--- config.mk ---
export PLATFORM = ihp-sg13g2
export DESIGN_NAME = truth_table_capture
export DESIGN_NICKNAME = d
export VERILOG_FILES = /design/src/rtl/truth_table_capture_pkg.sv /design/src/rtl/truth_table_capture_phase_timer.sv /design/src/rtl/truth_table_capture.sv
export SDC_FILE = /design/constraint.sdc
export NUM_CORES = 1
export LEC_CHECK = 0
export BUFFER_PORTS_ARGS = -buffer_cell sg13g2_buf_4
export CORE_ASPECT_RATIO = 1.2
export CORE_MARGIN = 17
export CORE_UTILIZATION = 32
export DETAILED_ROUTE_END_ITERATION = 12
export MAX_ROUTING_LAYER = Metal4
export PLACE_DENSITY_LB_ADDON = 0.25
export SLEW_MARGIN = 5
export SYNTH_ARGS = -nofsm -noshare
export SYNTH_HDL_FRONTEND = slang
export SYNTH_HIERARCHICAL = 1
export SYNTH_SLANG_ARGS = --single-unit
--- constraint.sdc ---
create_clock -name clk -period 2.8 [get_ports clk]
set_input_delay 0 -clock clk [delete_from_list [all_inputs] [get_ports clk]]
set_output_delay 0 -clock clk [all_outputs]
set_load 0.005 [all_outputs]
--- src/rtl/truth_table_capture_pkg.sv ---
// Shared types and helpers for the truth-table capture block.
//   state_t    : capture FSM states
//   tt_width   : truth-table width for an n-input cell (2**n)
//   majority   : majority-vote decision over a number of samples
package truth_table_capture_pkg;

    typedef enum logic [1:0] {
        IDLE   = 2'd0,
        SETTLE = 2'd1,
        SAMPLE = 2'd2,
        DONE   = 2'd3
    } state_t;

    function automatic int tt_width(input int n);
        return 1 << n;
    endfunction

    // A bit is 1 when strictly more than half of the samples were 1.
    function automatic logic majority(input int ones, input int count);
        return (ones * 2) > count;
    endfunction

endpackage

--- src/rtl/truth_table_capture_phase_timer.sv ---
// Loadable down-counter used to time both the settle and sample phases.
//   clk, reset_n : clock, synchronous active-low reset
//   load         : load load_value on the next edge
//   load_value   : phase length minus one
//   tc           : terminal count, high while the counter is zero
module phase_timer
    import truth_table_capture_pkg::*;
#(
    parameter int WIDTH = 3
) (
    input  logic             clk,
    input  logic             reset_n,
    input  logic             load,
    input  logic [WIDTH-1:0] load_value,
    output logic             tc
);

    logic [WIDTH-1:0] count;

    // NOTE: state registers use non-blocking assignments so every flop
    // samples pre-edge values, independent of statement order.
    always_ff @(posedge clk) begin
        if (!reset_n) begin
            count <= '0;
        end else if (load) begin
            count <= load_value;
        end else if (count != '0) begin
            count <= count - 1'b1;
        end
    end

    // Loading N-1 makes the phase last exactly N cycles, tc on the last.
    assign tc = (count == '0);

endmodule

--- src/rtl/truth_table_capture.sv ---
// Truth-table capture: walks a combinational cell through every input
// combination, majority-votes its output, and rebuilds the hex code with
// input 0 in the MSB.
//   clk, reset_n : clock, synchronous active-low reset
//   start, abort : run request (IDLE only) / cancel a run in progress
//   expected     : reference code compared when a run completes
//   dut_out      : cell output
//   dut_in       : combination driven to the cell
//   busy, done   : run in progress / one-cycle completion pulse
//   truth_table  : last completed code; match : truth_table == expected
module truth_table_capture
    import truth_table_capture_pkg::*;
#(
    parameter  int N_IN          = 3,
    parameter  int SETTLE_CYCLES = 4,   // >= 1
    parameter  int SAMPLE_COUNT  = 3,   // odd, >= 1
    localparam int TT_W          = tt_width(N_IN)
) (
    input  logic            clk,
    input  logic            reset_n,
    input  logic            start,
    input  logic            abort,
    input  logic [TT_W-1:0] expected,
    input  logic            dut_out,
    output logic [N_IN-1:0] dut_in,
    output logic            busy,
    output logic            done,
    output logic [TT_W-1:0] truth_table,
    output logic            match
);

    localparam int ONES_W    = $clog2(SAMPLE_COUNT + 1);
    localparam int MAX_PHASE = (SETTLE_CYCLES > SAMPLE_COUNT) ? SETTLE_CYCLES : SAMPLE_COUNT;
    localparam int TMR_W     = $clog2(MAX_PHASE + 1);

    localparam logic [N_IN-1:0]   LAST_INDEX  = N_IN'(TT_W - 1);
    localparam logic [TMR_W-1:0]  SETTLE_LOAD = TMR_W'(SETTLE_CYCLES - 1);
    localparam logic [TMR_W-1:0]  SAMPLE_LOAD = TMR_W'(SAMPLE_COUNT - 1);
    localparam logic [ONES_W-1:0] ONES_MAX    = ONES_W'(SAMPLE_COUNT);

    state_t            state, state_next;
    logic [N_IN-1:0]   index;
    logic [ONES_W-1:0] ones;
    logic [TT_W-1:0]   shadow, shadow_final;
    logic [N_IN-1:0]   bit_pos;
    logic              sample_bit;
    logic              phase_done;
    logic              timer_load;
    logic [TMR_W-1:0]  timer_value;

    phase_timer #(.WIDTH(TMR_W)) u_phase_timer (
        .clk        (clk),
        .reset_n    (reset_n),
        .load       (timer_load),
        .load_value (timer_value),
        .tc         (phase_done)
    );

    // NOTE: every variable written here gets a default first, so no path
    // leaves it unassigned and no latch is inferred.
    always_comb begin
        state_next  = state;
        timer_load  = 1'b0;
        timer_value = SETTLE_LOAD;
        case (state)
            IDLE: begin
                if (start && !abort) begin
                    state_next = SETTLE;
                    timer_load = 1'b1;
                end
            end
            SETTLE: begin
                if (abort) begin
                    state_next = IDLE;
                end else if (phase_done) begin
                    state_next  = SAMPLE;
                    timer_load  = 1'b1;
                    timer_value = SAMPLE_LOAD;
                end
            end
            SAMPLE: begin
                if (abort) begin
                    state_next = IDLE;
                end else if (phase_done) begin
                    if (index == LAST_INDEX) begin
                        state_next = DONE;
                    end else begin
                        state_next = SETTLE;
                        timer_load = 1'b1;
                    end
                end
            end
            DONE:    state_next = IDLE;
            default: state_next = IDLE;
        endcase
    end

    // The last sample is still on dut_out, so it joins the vote directly
    // instead of going through the ones counter first.
    assign sample_bit = majority(int'(ones) + int'(dut_out), SAMPLE_COUNT);
    assign bit_pos    = LAST_INDEX - index;

    always_comb begin
        shadow_final          = shadow;
        shadow_final[bit_pos] = sample_bit;
    end

    always_ff @(posedge clk) begin
        if (!reset_n) begin
            state <= IDLE;
        end else begin
            state <= state_next;
        end
    end

    // truth_table/match load on the edge into DONE so they are already
    // valid during the done pulse.
    always_ff @(posedge clk) begin
        if (!reset_n) begin
            index       <= '0;
            ones        <= '0;
            shadow      <= '0;
            truth_table <= '0;
            match       <= 1'b0;
        end else begin
            if (state == IDLE && state_next == SETTLE) begin
                index  <= '0;
                shadow <= '0;
            end
            if (state != SAMPLE || abort) begin
                ones <= '0;
            end else if (phase_done) begin
                ones   <= '0;
                shadow <= shadow_final;
                if (index == LAST_INDEX) begin
                    truth_table <= shadow_final;
                    match       <= (shadow_final == expected);
                end else begin
                    index <= index + 1'b1;
                end
            end else if (ones != ONES_MAX) begin
                ones <= ones + ONES_W'(dut_out);
            end
        end
    end

    assign busy   = (state == SETTLE) || (state == SAMPLE);
    assign done   = (state == DONE);
    assign dut_in = busy ? index : '0;

endmodule

# After elaboration in Yosys (flattened, before gate mapping)

Index checks and enable logic that the tools add are counted.
Widths: inputs -> output; s select.

$add $sub $neg: 5
Magnitude comparators: 3
Equal/unequal tests: 8
Mux-type cells: 30
Bitwise gates (word level): 2
Reduce and logical (&&, ||, !) cells: 12

Operators by type and width:

| operator            | number |
|---|---|
| $mux 8              | 3 |
| $mux 3              | 7 |
| $mux 2              | 6 |
| $mux 1              | 10 |
| $bwmux 8            | 1 |
| $eq 8x8->1          | 1 |
| $pmux 2 s4          | 1 |
| $eq 2x1->1 const B  | 2 |
| $eq 2x2->1 const B  | 2 |
| $gt 4x2->1 const B  | 1 |
| $lt 3x4->1 const B  | 1 |
| $ne 2x2->1 const B  | 2 |
| $add 2x1->3         | 1 |
| $add 3x1->3 const B | 1 |
| $demux 1 s3         | 1 |
| $eq 3x3->1 const B  | 1 |
| $ge 3x1->1 const B  | 1 |
| $logic_and 1x1->1   | 3 |
| $logic_not 3->1     | 1 |
| $pmux 1 s3          | 1 |
| $reduce_and 3->1    | 1 |
| $reduce_bool 3->1   | 1 |
| $reduce_or 3->1     | 1 |
| $sub 3x1->3 const B | 1 |
| 7 further kinds     | 9 |

Bits in registers: 27
Input port bits: 13
Logic and storage cells: 67

# Logic depth before layout (Yosys ltp)

Gate-level depths: netlist of the first run.

Depth after elaboration: 11
Mapped depth: 8

# Cells and area by module

The synthesis of the first run kept the hierarchy.

Modules (own cells, without submodules):

| module              | instances | cells each | area each (um^2) | seq. area each (um^2) |
|---|---|---|---|---|
| truth_table_capture | 1         | 178        | 2,797.4          | 1,175.7 |
| phase_timer         | 1         | 19         | 281.2            | 147.0 |

# Worst setup path after synthesis of the first run

No wires, ideal clock.

Path type: register -> register
Start point: register u_phase_timer.count[0]
End point: register match
Library setup time: 0.129 ns
Data arrival time: 1.135 ns
Required time: 2.671 ns
Slack: 1.536 ns
Stages on the path, launching flop included: 8
Path buffers: 0
Clock period less this slack: 1.264 ns
Cell sequence: dfrbpq_1 -> nor3_1 -> inv_2 -> nor4_2 -> nand2_2 -> nor4_2 -> nand4_1 -> o21ai_1

Word-level cells in the longest chain between the ends: 2

Ends and longest elaborated chain:

| element                           | RTL line                              | RTL |
|---|---|---|
| from (decl)                       | truth_table_capture_phase_timer.sv:18 | `logic [WIDTH-1:0] count;` |
| from (signal assigned)            | truth_table_capture_phase_timer.sv:26 | `count <= load_value;` |
| from (signal assigned)            | truth_table_capture_phase_timer.sv:28 | `count <= count - 1'b1;` |
| $logic_not 3->1                   | truth_table_capture_phase_timer.sv:33 | `assign tc = (count == '0);` |
| net phase_done                    | truth_table_capture.sv:47             | `logic phase_done;` |
| $reduce_and 3->1 (no source line) | --                                    |  |
| to (signal assigned)              | truth_table_capture.sv:137            | `match <= (shadow_final == expected);` |
| to (decl)                         | truth_table_capture.sv:29             | `output logic match` |

The timed path passes the listed nets, and every way through them passes these cells.
A chain may end at the register's enable or synchronous reset.

# Worst setup path in the final report of the first run

Same ends and word-level chain as after synthesis.

==> results of run 1 <==
[where the power goes]
part	switching [W]	internal, W
clock	0.0000845	0.0000673
combinational	0.0000283	0.0000248
sequential	0.00000316	0.000525
total	0.000116	0.000617
[flip-flops by register name, summed over array words and instances, names as in the netlist]
name,count
ones,2
u_phase_timer/count,3
state,2
index,3
match,1
shadow,8
truth_table,8
[synthesized netlist by cell type (all sizes together) (6+ instances only)]
cell	instances
a21oi	10
nor2b	14
nand3b	6
nand2	13
dfrbpq	27
a22oi	12
nor2	14
buf	9
and2	14
mux2	9
inv	11
o21ai	21
[stage by stage]
stage / hold slack (ps) / utilization, % / area [µm²]
after detailed placement: 193 / 39.7 / 3600
after global routing: 37.0 / 40.7 / 3690
after global placement: 187 / 39.7 / 3600
after CTS: 24.5 / 40.7 / 3690
final: 25.3 / 40.7 / 3690
after floorplan: 86.5 / - / 3270
[critical path, cell delays in order, from the launching register on]
cell and delay [ps]:
dfrbpq_1 210, nor3_1 210, inv_2 80, nor4_2 250
nand2_2 200, nor4_2 180, nand4_1 130, o21ai_1 110
[per-layer routing]
layer | track usage [%] | wire [µm] | vias up
Metal1 | - | - | 799
Metal3 | 6.44 | 2210 | 45
Metal5 | - | 0 | -
Metal2 | 13.0 | 3290 | 625
Metal4 | 0 | 215 | 0
[final cells by class]
type / instances / area [µm²] / area share (%)
Clock inverter: 1 / 5.44 / 0.147
Tie cell: 29 / 210 / 5.70
Sequential cell: 27 / 1320 / 35.8
Timing Repair Buffer: 37 / 466 / 12.6
Inverter: 11 / 74.4 / 2.02
Clock buffer: 5 / 72.6 / 1.97
Multi-Input combinational cell: 147 / 1540 / 41.7
[what timing repair did]
action	4_1_cts	5_1_grt
endpoints found under the setup margin	0	0
hold buffers	1	0
endpoints found under the hold margin	1	0
[final timing paths]
check,end,cells past startpoint
max,match,7
min,ones[0],3
max reg2reg,match,7
min reg2reg,match,2
[cells by family (layout without fill, tap and decap cells)]
| logic type | count (synthesis) | in the layout | share of synthesized area (%) |
|---|---|---|---|
| compound gates | 44 | 44 | 13.8 |
| simple gates | 88 | 88 | 27.3 |
| mux | 10 | 10 | 6.54 |
| xor+xnor | 5 | 5 | 2.36 |
| flops | 27 | 27 | 43.0 |
| other cells | 3 | 29 | 0.707 |
| buf+inv | 20 | 54 | 6.37 |
==> reports/qor.csv, run 1 <==
stage,metric,value,unit
outcome,outcome,completed,
route,ant_nets,0,
floorplanning,io_pins,27,
sta,finClkSkew,2.22,ps
clock_network,h-tree-depth,2,
clock_network,clkTransAtPathRegs,50,ps
global_route,grt_pass1_vias,1459,
setup_path,crit_path_start,u_phase_timer/count[0],
sta,hold_viol,0,
global_route,grt_pass1_wl,9120,µm
floorplanning,die_area,17500,µm²
route,post_drt_wl_per_cell,22.2,µm
yosys,avgSynthCellArea,15.6,µm²
power,p_total,0.000733,W
sta,setup_slack,1270,ps
yosys,synth.area.top_cells,"dfrbpq_1 (43%), o21ai_1 (6.2%), mux2_1 (5.3%)",
clock_network,cts_setup_buffers,0,
finish,antenna_cells,0,
setup_path,r2r-start,u_phase_timer/count[0],
placed_design,dp_slack,1290,ps
setup_path,crit_required,2860,ps
yosys,ys_ff_latch,27,
clock_network,postCtsResizedCells,0,
power,leakagePower,352,nW
route,dr.pass1.iters,4,
sta,setup_violations,0,
setup_path,endpoint_kind,register,
placed_design,globalplace.congestion,0.567,
sta,min_period_over_period,54.5,%
route,num_vias,1469,
yosys,syn_area,3080,µm²
clock_network,cts_tree,done,
placed_design,portBuffers,26,
finish,finalNonFillerCells,257,
global_route,antenna_found_initial,0,
clock_network,cts_buffers,5,
finish,layout-drive-gt1-share,16.3,%
clock_network,cts_sinks,27,
clock_network,clockRootBuffer,buf_4,
sta,min_period,1530,ps
floorplanning,std_cell_rows,27,
finish,fill_cells,578,
floorplanning,num_tap_cells,0,
yosys,synth_cells,197,
global_route,grt_max_degree,9,
sta,rsz0062_at_grt,false,
sta,fanout_violations,0,
hold_path,hold_path.class,input port to register,
global_route,grt_overflow,0,
placed_design,dp_cells,250,
yosys,dominantRegCellSynth,dfrbpq_1,
setup_path,cp_max_fo,8,
yosys,synth_top_cell_area_share,43.0,%
clock_network,clockBufferDepth,2,
yosys,yosys.cell_types.count,36,
yosys,synth_top_area_cell,dfrbpq_1,
setup_path,critPathArrivalTime,1590,ps
route,drt_wl_total,5720,µm
finish,mostFrequentLayoutCells,"buf_4 (31), tiehi (28), dfrbpq_1 (27)",
route,vias_per_cell,5.72,
clock_network,clkLatencyLatePin,200,ps
route,drt_iter0_drc,73,
global_route,gr-usage-all-layers,6.49,%
sta,fmax,656,MHz
finish,final_common_cell,buf_4,
yosys,ys_seq_area_share,43.0,%
finish,area_delta_synth_final,19.9,%
floorplanning,start_util,34.0,%
sta,tns,0,ps
floorplanning,coreArea,9060,µm²
setup_path,worstSetupStartpointType,register,
finish,nets,271,
sta,relSlewSlack,87.7,%
floorplanning,fp.dieW,124,µm
hold_path,hold_start,dut_out,
power,ir_drop,1.43,mV
sta,worst_pin_slew,309,ps
placed_design,dp_hpwl,4630,µm
setup_path,crit_type,register to register,
yosys,ys_warn_count,4,
floorplanning,die_h,141,µm
power,powerDensity,199,nW/µm²
sta,slew_viol_final,0,
setup_path,regToRegSetupSlack,1270,ps
route,drc_errors,0,
flow_run,maxCapViolCount,0,
No activity file was read; power rests on OpenSTA's default activity.
==> run 2: changes to the inputs <==
- clock period: 2.8 -> 1.3 ns (I/O delays scaled with it)
==> run 2 against run 1 <==
Global-route usage rose by 0.082 points. Critical endpoint is now shadow[5]. Die area did not move. Design area rose by 5.6%. Cell count rose by 7.4%. Critical path type unchanged. Clock power rose by 110%.
==> reports/qor.csv, run 2 (same netlist as run 1, synthesis figures left out) <==
stage,metric,value,unit
outcome,outcome,completed,
setup_path,crit_required,1380,ps
power,ir_drop,2.79,mV
hold_path,hold_path.class,input port to register,
placed_design,dp_hpwl,4710,µm
sta,relSlewSlack,90.6,%
sta,tns,0,ps
sta,min_period_over_period,91.6,%
sta,fanout_violations,0,
floorplanning,num_tap_cells,0,
finish,antenna_cells,0,
flow_run,maxCapViolCount,0,
setup_path,endpoint_kind,register,
route,drt_iter0_drc,94,
setup_path,worstSetupStartpointType,register,
floorplanning,die_h,141,µm
route,drc_errors,0,
finish,final_util,43.0,%
floorplanning,io_pins,27,
route,vias_per_cell,5.42,
route,ant_nets,0,
global_route,grtUsagemetal4,0.165,%
global_route,metal2_usage,12.4,%
placed_design,dp_cells,267,
finish,layout-drive-gt1-share,19.6,%
global_route,top_usage_layer,Metal2,
global_route,antenna_found_initial,0,
route,post_drt_wl_per_cell,20.8,µm
floorplanning,start_util,34.0,%
placed_design,dp_slack,44.3,ps
finish,finalNonFillerCells,276,
floorplanning,fp.dieW,124,µm
placed_design,portBuffers,26,
clock_network,cts_tree,done,
route,num_vias,1497,
global_route,grt_pass1_wl,9350,µm
route,drt_wl_total,5750,µm
setup_path,crit_type,register to register,
clock_network,cts_sinks,27,
global_route,metal3_usage,7.02,%
placed_design,globalplace.congestion,0.564,
floorplanning,coreArea,9060,µm²
route,dr.pass1.iters,4,
sta,slew_viol_final,0,
sta,fmax,839,MHz
sta,setup_violations,0,
global_route,grt_overflow,0,
global_route,grt_max_degree,9,
finish,nets,290,
sta,rsz0062_at_grt,false,
power,powerDensity,407,nW/µm²
sta,setup_slack,109,ps
setup_path,cp_max_fo,7,
clock_network,clkLatencyLatePin,200,ps
floorplanning,die_area,17500,µm²
sta,hold_viol,0,
finish,final_common_cell,buf_4,
global_route,gr-usage-all-layers,6.57,%
clock_network,clockBufferDepth,2,
finish,area_delta_synth_final,26.5,%
finish,reg_top3,"shadow: 8 flops, truth_table: 8 flops",
power,leakagePower,336,nW
sta,min_period,1190,ps
finish,mostFrequentLayoutCells,"buf_4 (31), tiehi (28), dfrbpq_1 (25)",
clock_network,clkTransAtPathRegs,50,ps
clock_network,cts_buffers,5,
global_route,grt_pass1_vias,1529,
sta,worst_pin_slew,235,ps
floorplanning,std_cell_rows,27,
clock_network,clockRootBuffer,buf_4,
power,p_total,0.00159,W
clock_network,h-tree-depth,2,
sta,finClkSkew,5.46,ps
setup_path,critPathArrivalTime,1270,ps
run 2: where the power goes:
group          internal [W]  switching, W  total [W]
Sequential          0.00113    0.00000615    0.00114
Clock              0.000145      0.000180   0.000325
Combinational     0.0000592     0.0000651   0.000124
Total               0.00133      0.000251    0.00159
run 2: worst paths after layout:
path                                              from        end  depth (start not counted)  slack, ps
worst max-delay path            u_phase_timer/count[2]  shadow[5]                          7        110
worst min register to register                   match      match                          2        300
worst max register to register  u_phase_timer/count[2]  shadow[5]                          7        110
worst min-delay path                           dut_out    ones[0]                          3         30
run 2: repair_timing:
action | 4_1_cts | 5_1_grt
endpoints found under the setup margin | 0 | 11
setup buffers | 0 | 1
hold buffers | 2 | 0
hold endpoints to repair | 2 | 0
resized for setup | 0 | 9
run 2: stage by stage:
step	cell area [µm²]	hold slack, ps
final	3900	28.5
after detailed placement	3720	175
after global routing	3900	53.4
after CTS	3830	25.7
after global placement	3720	177
after floorplan	3270	86.5
run 2: final cells by class:
cell class              count  area, µm²
fillers                   584       5170
multi-input cells         147       1570
flip-flops and latches     27       1330
repair buffers             56        637
tie cells                  29        210
inverters                  11       74.4
clock buffers               5       72.6
clock inverters             1       5.44
run 2: worst max-delay path, stage by stage, from the launching register on:
cell	delay, ps
dfrbpq_1	220
nor3_2	120
inv_2	60
or4_2	250
buf_1	160
o21ai_1	120
a22oi_1	70
nor2b_1	60
run 2: metal layers:
metal | routed length (µm) | part of all wire (%)
Metal2 | 3300 | 57
Metal5 | 0 | 0
Metal4 | 90 | 1.6
Metal3 | 2360 | 41
==> run 3: changes to the inputs <==
- CTS_CLUSTER_SIZE: not set -> 5
- SYNTH_HIERARCHICAL: 1 -> not set
==> run 3 against run 2 <==
Design area is 2.9% lower. Die area fell by 0.88%. First-iteration DRC count increased by 30%. Flip-flop and latch count is the same. Worst setup slack gained 3.8 ps. Sequential share of layout area grew 0.92 points. Global-route usage up 0.74 points. Total power is 0.96% lower. Synthesized area is 1.2% lower.
==> reports/qor.csv, run 3 <==
stage,metric,value,unit
finish,mostFrequentLayoutCells,"buf_4 (32), dfrbpq_1 (27), tiehi (27)",
setup_path,r2r-start,index[2],
route,num_vias,1591,
yosys,synth_comb_area_leader,simple AND/OR/NAND/NOR gates,
outcome,outcome,completed,
yosys,synth.area.top_cells,"dfrbpq_1 (43%), a21oi_1 (7.5%), nor2_1 (5.2%)",
sta,rsz0062_at_grt,false,
floorplanning,start_util,33.8,%
yosys,ys_ff_latch,27,
clock_network,h-tree-depth,2,
clock_network,clockRootBuffer,buf_4,
yosys,ys_warn_count,1,
power,powerDensity,415,nW/µm²
yosys,avgSynthCellArea,14.5,µm²
hold_path,hold_depth,4,
sta,tns,0,ps
setup_path,worstSetupStartpointType,register,
sta,setup_violations,0,
global_route,antenna_found_initial,0,
global_route,grt_max_degree,9,
route,drc_errors,0,
finish,finalNonFillerCells,281,
power,seqPwrFrac,72.1,%
yosys,syn_area,3040,µm²
route,wl_metal3,2720,µm
yosys,dominantRegCellSynth,dfrbpq_1,
yosys,ys_seq_area_share,43.5,%
hold_path,worst_hold_path.endpoint,match,
placed_design,globalplace.congestion,0.623,
finish,layout-drive-gt1-share,13.5,%
yosys,yosysMostFrequentCell,dfrbpq_1,
placed_design,dp_hpwl,5020,µm
yosys,synth_top_cell_area_share,43.5,%
placed_design,dp_cells,272,
finish,area_delta_synth_final,24.3,%
route,drt_iter0_drc,122,
clock_network,clockBufferDepth,2,
route,dr.pass1.iters,4,
hold_path,hold_path.class,input port to register,
floorplanning,coreArea,9010,µm²
route,post_drt_wl_per_cell,22.4,µm
route,drt-metal2-wl,3440,µm
floorplanning,std_cell_rows,27,
power,power_frac_comb,6.9,%
yosys,yosys.area_share.simple,30.9,%
floorplanning,fp.dieW,123,µm
finish,reg_top3,"shadow: 8 flops, truth_table: 8 flops",
power,ir_drop,2.14,mV
clock_network,cts_setup_buffers,0,
power,switching_share,15.7,%
global_route,gr-usage-all-layers,7.31,%
finish,antenna_cells,0,
sta,min_period,1190,ps
power,p_sw,0.000247,W
finish,nets,295,
clock_network,cts_sinks,27,
clock_network,cts_tree,done,
yosys,synth_top_area_cell,dfrbpq_1,
yosys,synthMuxAreaShare,3.58,%
global_route,grt_pass1_vias,1645,
yosys,synthXorXnorAreaFrac,0.477,%
finish,final_common_cell,buf_4,
sta,min_period_over_period,91.4,%
yosys,synth-compound-area-share,15.1,%
sta,relSlewSlack,90.5,%
clock_network,clkTransAtPathRegs,50,ps
clock_network,cts_buffers,5,
sta,worst_pin_slew,239,ps
route,ant_nets,0,
clock_network,clkLatencyLatePin,200,ps
floorplanning,io_pins,27,
floorplanning,die_area,17300,µm²
setup_path,crit_type,register to register,
floorplanning,num_tap_cells,0,
placed_design,portBuffers,26,
sta,hold_viol,0,
power,leakagePower,336,nW
global_route,grt_overflow,0,
setup_path,critPathArrivalTime,1260,ps
setup_path,rr_endpoint,match,
route,drt_wl_total,6300,µm
setup_path,crit_required,1370,ps
power,internal_power,0.00132,W
yosys,synth_cells,210,
setup_path,regToRegSetupSlack,110,ps
flow_run,maxCapViolCount,0,
sta,finClkSkew,5.87,ps
sta,fanout_violations,0,
hold_path,hold_start,expected[6],
route,vias_per_cell,5.66,
route,routed-wl-metal4,136,µm
power,clockPowerShare,21.0,%
sta,fmax,842,MHz
sta,slew_viol_final,0,
floorplanning,die_h,141,µm
yosys,yosys.cell_types.count,29,
yosys,ys_top_cells_by_count,"dfrbpq_1 (27), a21oi_1 (25), nor2_1 (22)",
global_route,grt_pass1_wl,10200,µm
setup_path,cp_max_fo,8,
setup_path,rr_worst_depth,6,
setup_path,endpoint_kind,register,
-- run 3: changes by cell type after synthesis, moves of 6 or more --
cell / delta
a21oi_1: +15
a22oi_1: -6
nor2b_1: -7
o21ai_1: -7
nand2b_1: +11
nor2_1: +10
-- run 3: worst max path at each step --
stage                           to  cells after the start      from
floorplan                    match                      6  index[0]
global placement    truth_table[6]                      7  state[0]
detailed placement  truth_table[6]                      7  state[0]
CTS                 truth_table[6]                      9     abort
global route                 match                      6  index[2]
finish                       match                      6  index[2]
-- run 3: layer usage --
layer   up-vias  global-route usage (%)  share of wire (%)
Metal1      853                       -                  -
Metal2      712                    13.4                 55
Metal3       26                    8.21                 43
Metal4        0                       0                2.2
Metal5        -                       -                  0
-- run 3: through the flow --
stage	setup slack (ps)	hold slack (ps)	power (W)	area (µm²)	utilization, %
2_1_floorplan	207	58.7	0.00121	3230	-
3_3_place_gp	145	148	0.00125	3650	40.5
3_5_place_dp	109	147	0.00125	3650	40.5
4_1_cts	47.0	43.7	0.00159	3780	41.9
5_1_grt	3.47	44.4	0.00163	3780	42.0
6_report	112	53.3	0.00157	3780	42.0
-- run 3: power groups by stage --
stage               Clock [W]  Sequential (W)  Combinational, W
finish               0.000330         0.00113          0.000109
global route         0.000382         0.00113          0.000120
CTS                  0.000350         0.00113          0.000108
detailed placement          0         0.00115          0.000102
global placement            0         0.00115          0.000102
floorplan                   0         0.00115         0.0000575
-- run 3: cell families (layout without fill, tap and decap cells) --
group / after synthesis / after routing
mux: 6 / 6
compound gates: 48 / 48
simple gates: 104 / 104
xor+xnor: 1 / 1
flops: 27 / 27
other cells: 1 / 27
buf+inv: 23 / 68
-- run 3: area by class of cell --
| cell class | instances | area [µm²] |
|---|---|---|
| flip-flops and latches | 27 | 1320 |
| multi-input cells | 159 | 1530 |
| clock buffers | 5 | 72.6 |
| tie cells | 27 | 196 |
| repair buffers | 52 | 604 |
| inverters | 10 | 54.4 |
| clock inverters | 1 | 5.44 |
| fillers | 592 | 5230 |
-- run 3: worst max-delay path: stages (launching register included) --
cell,delay (ps)
dfrbpq_1,210
buf_1,160
nand3b_1,200
mux2_1,180
a22oi_1,120
nand3_1,100
o21ai_1,100
-- run 3: what timing repair did --
item                                   4_1_cts  5_1_grt
setup endpoints to repair                    0        8
gates resized for setup                      0        1
endpoints found under the hold margin        5        0
hold buffers                                 3        0
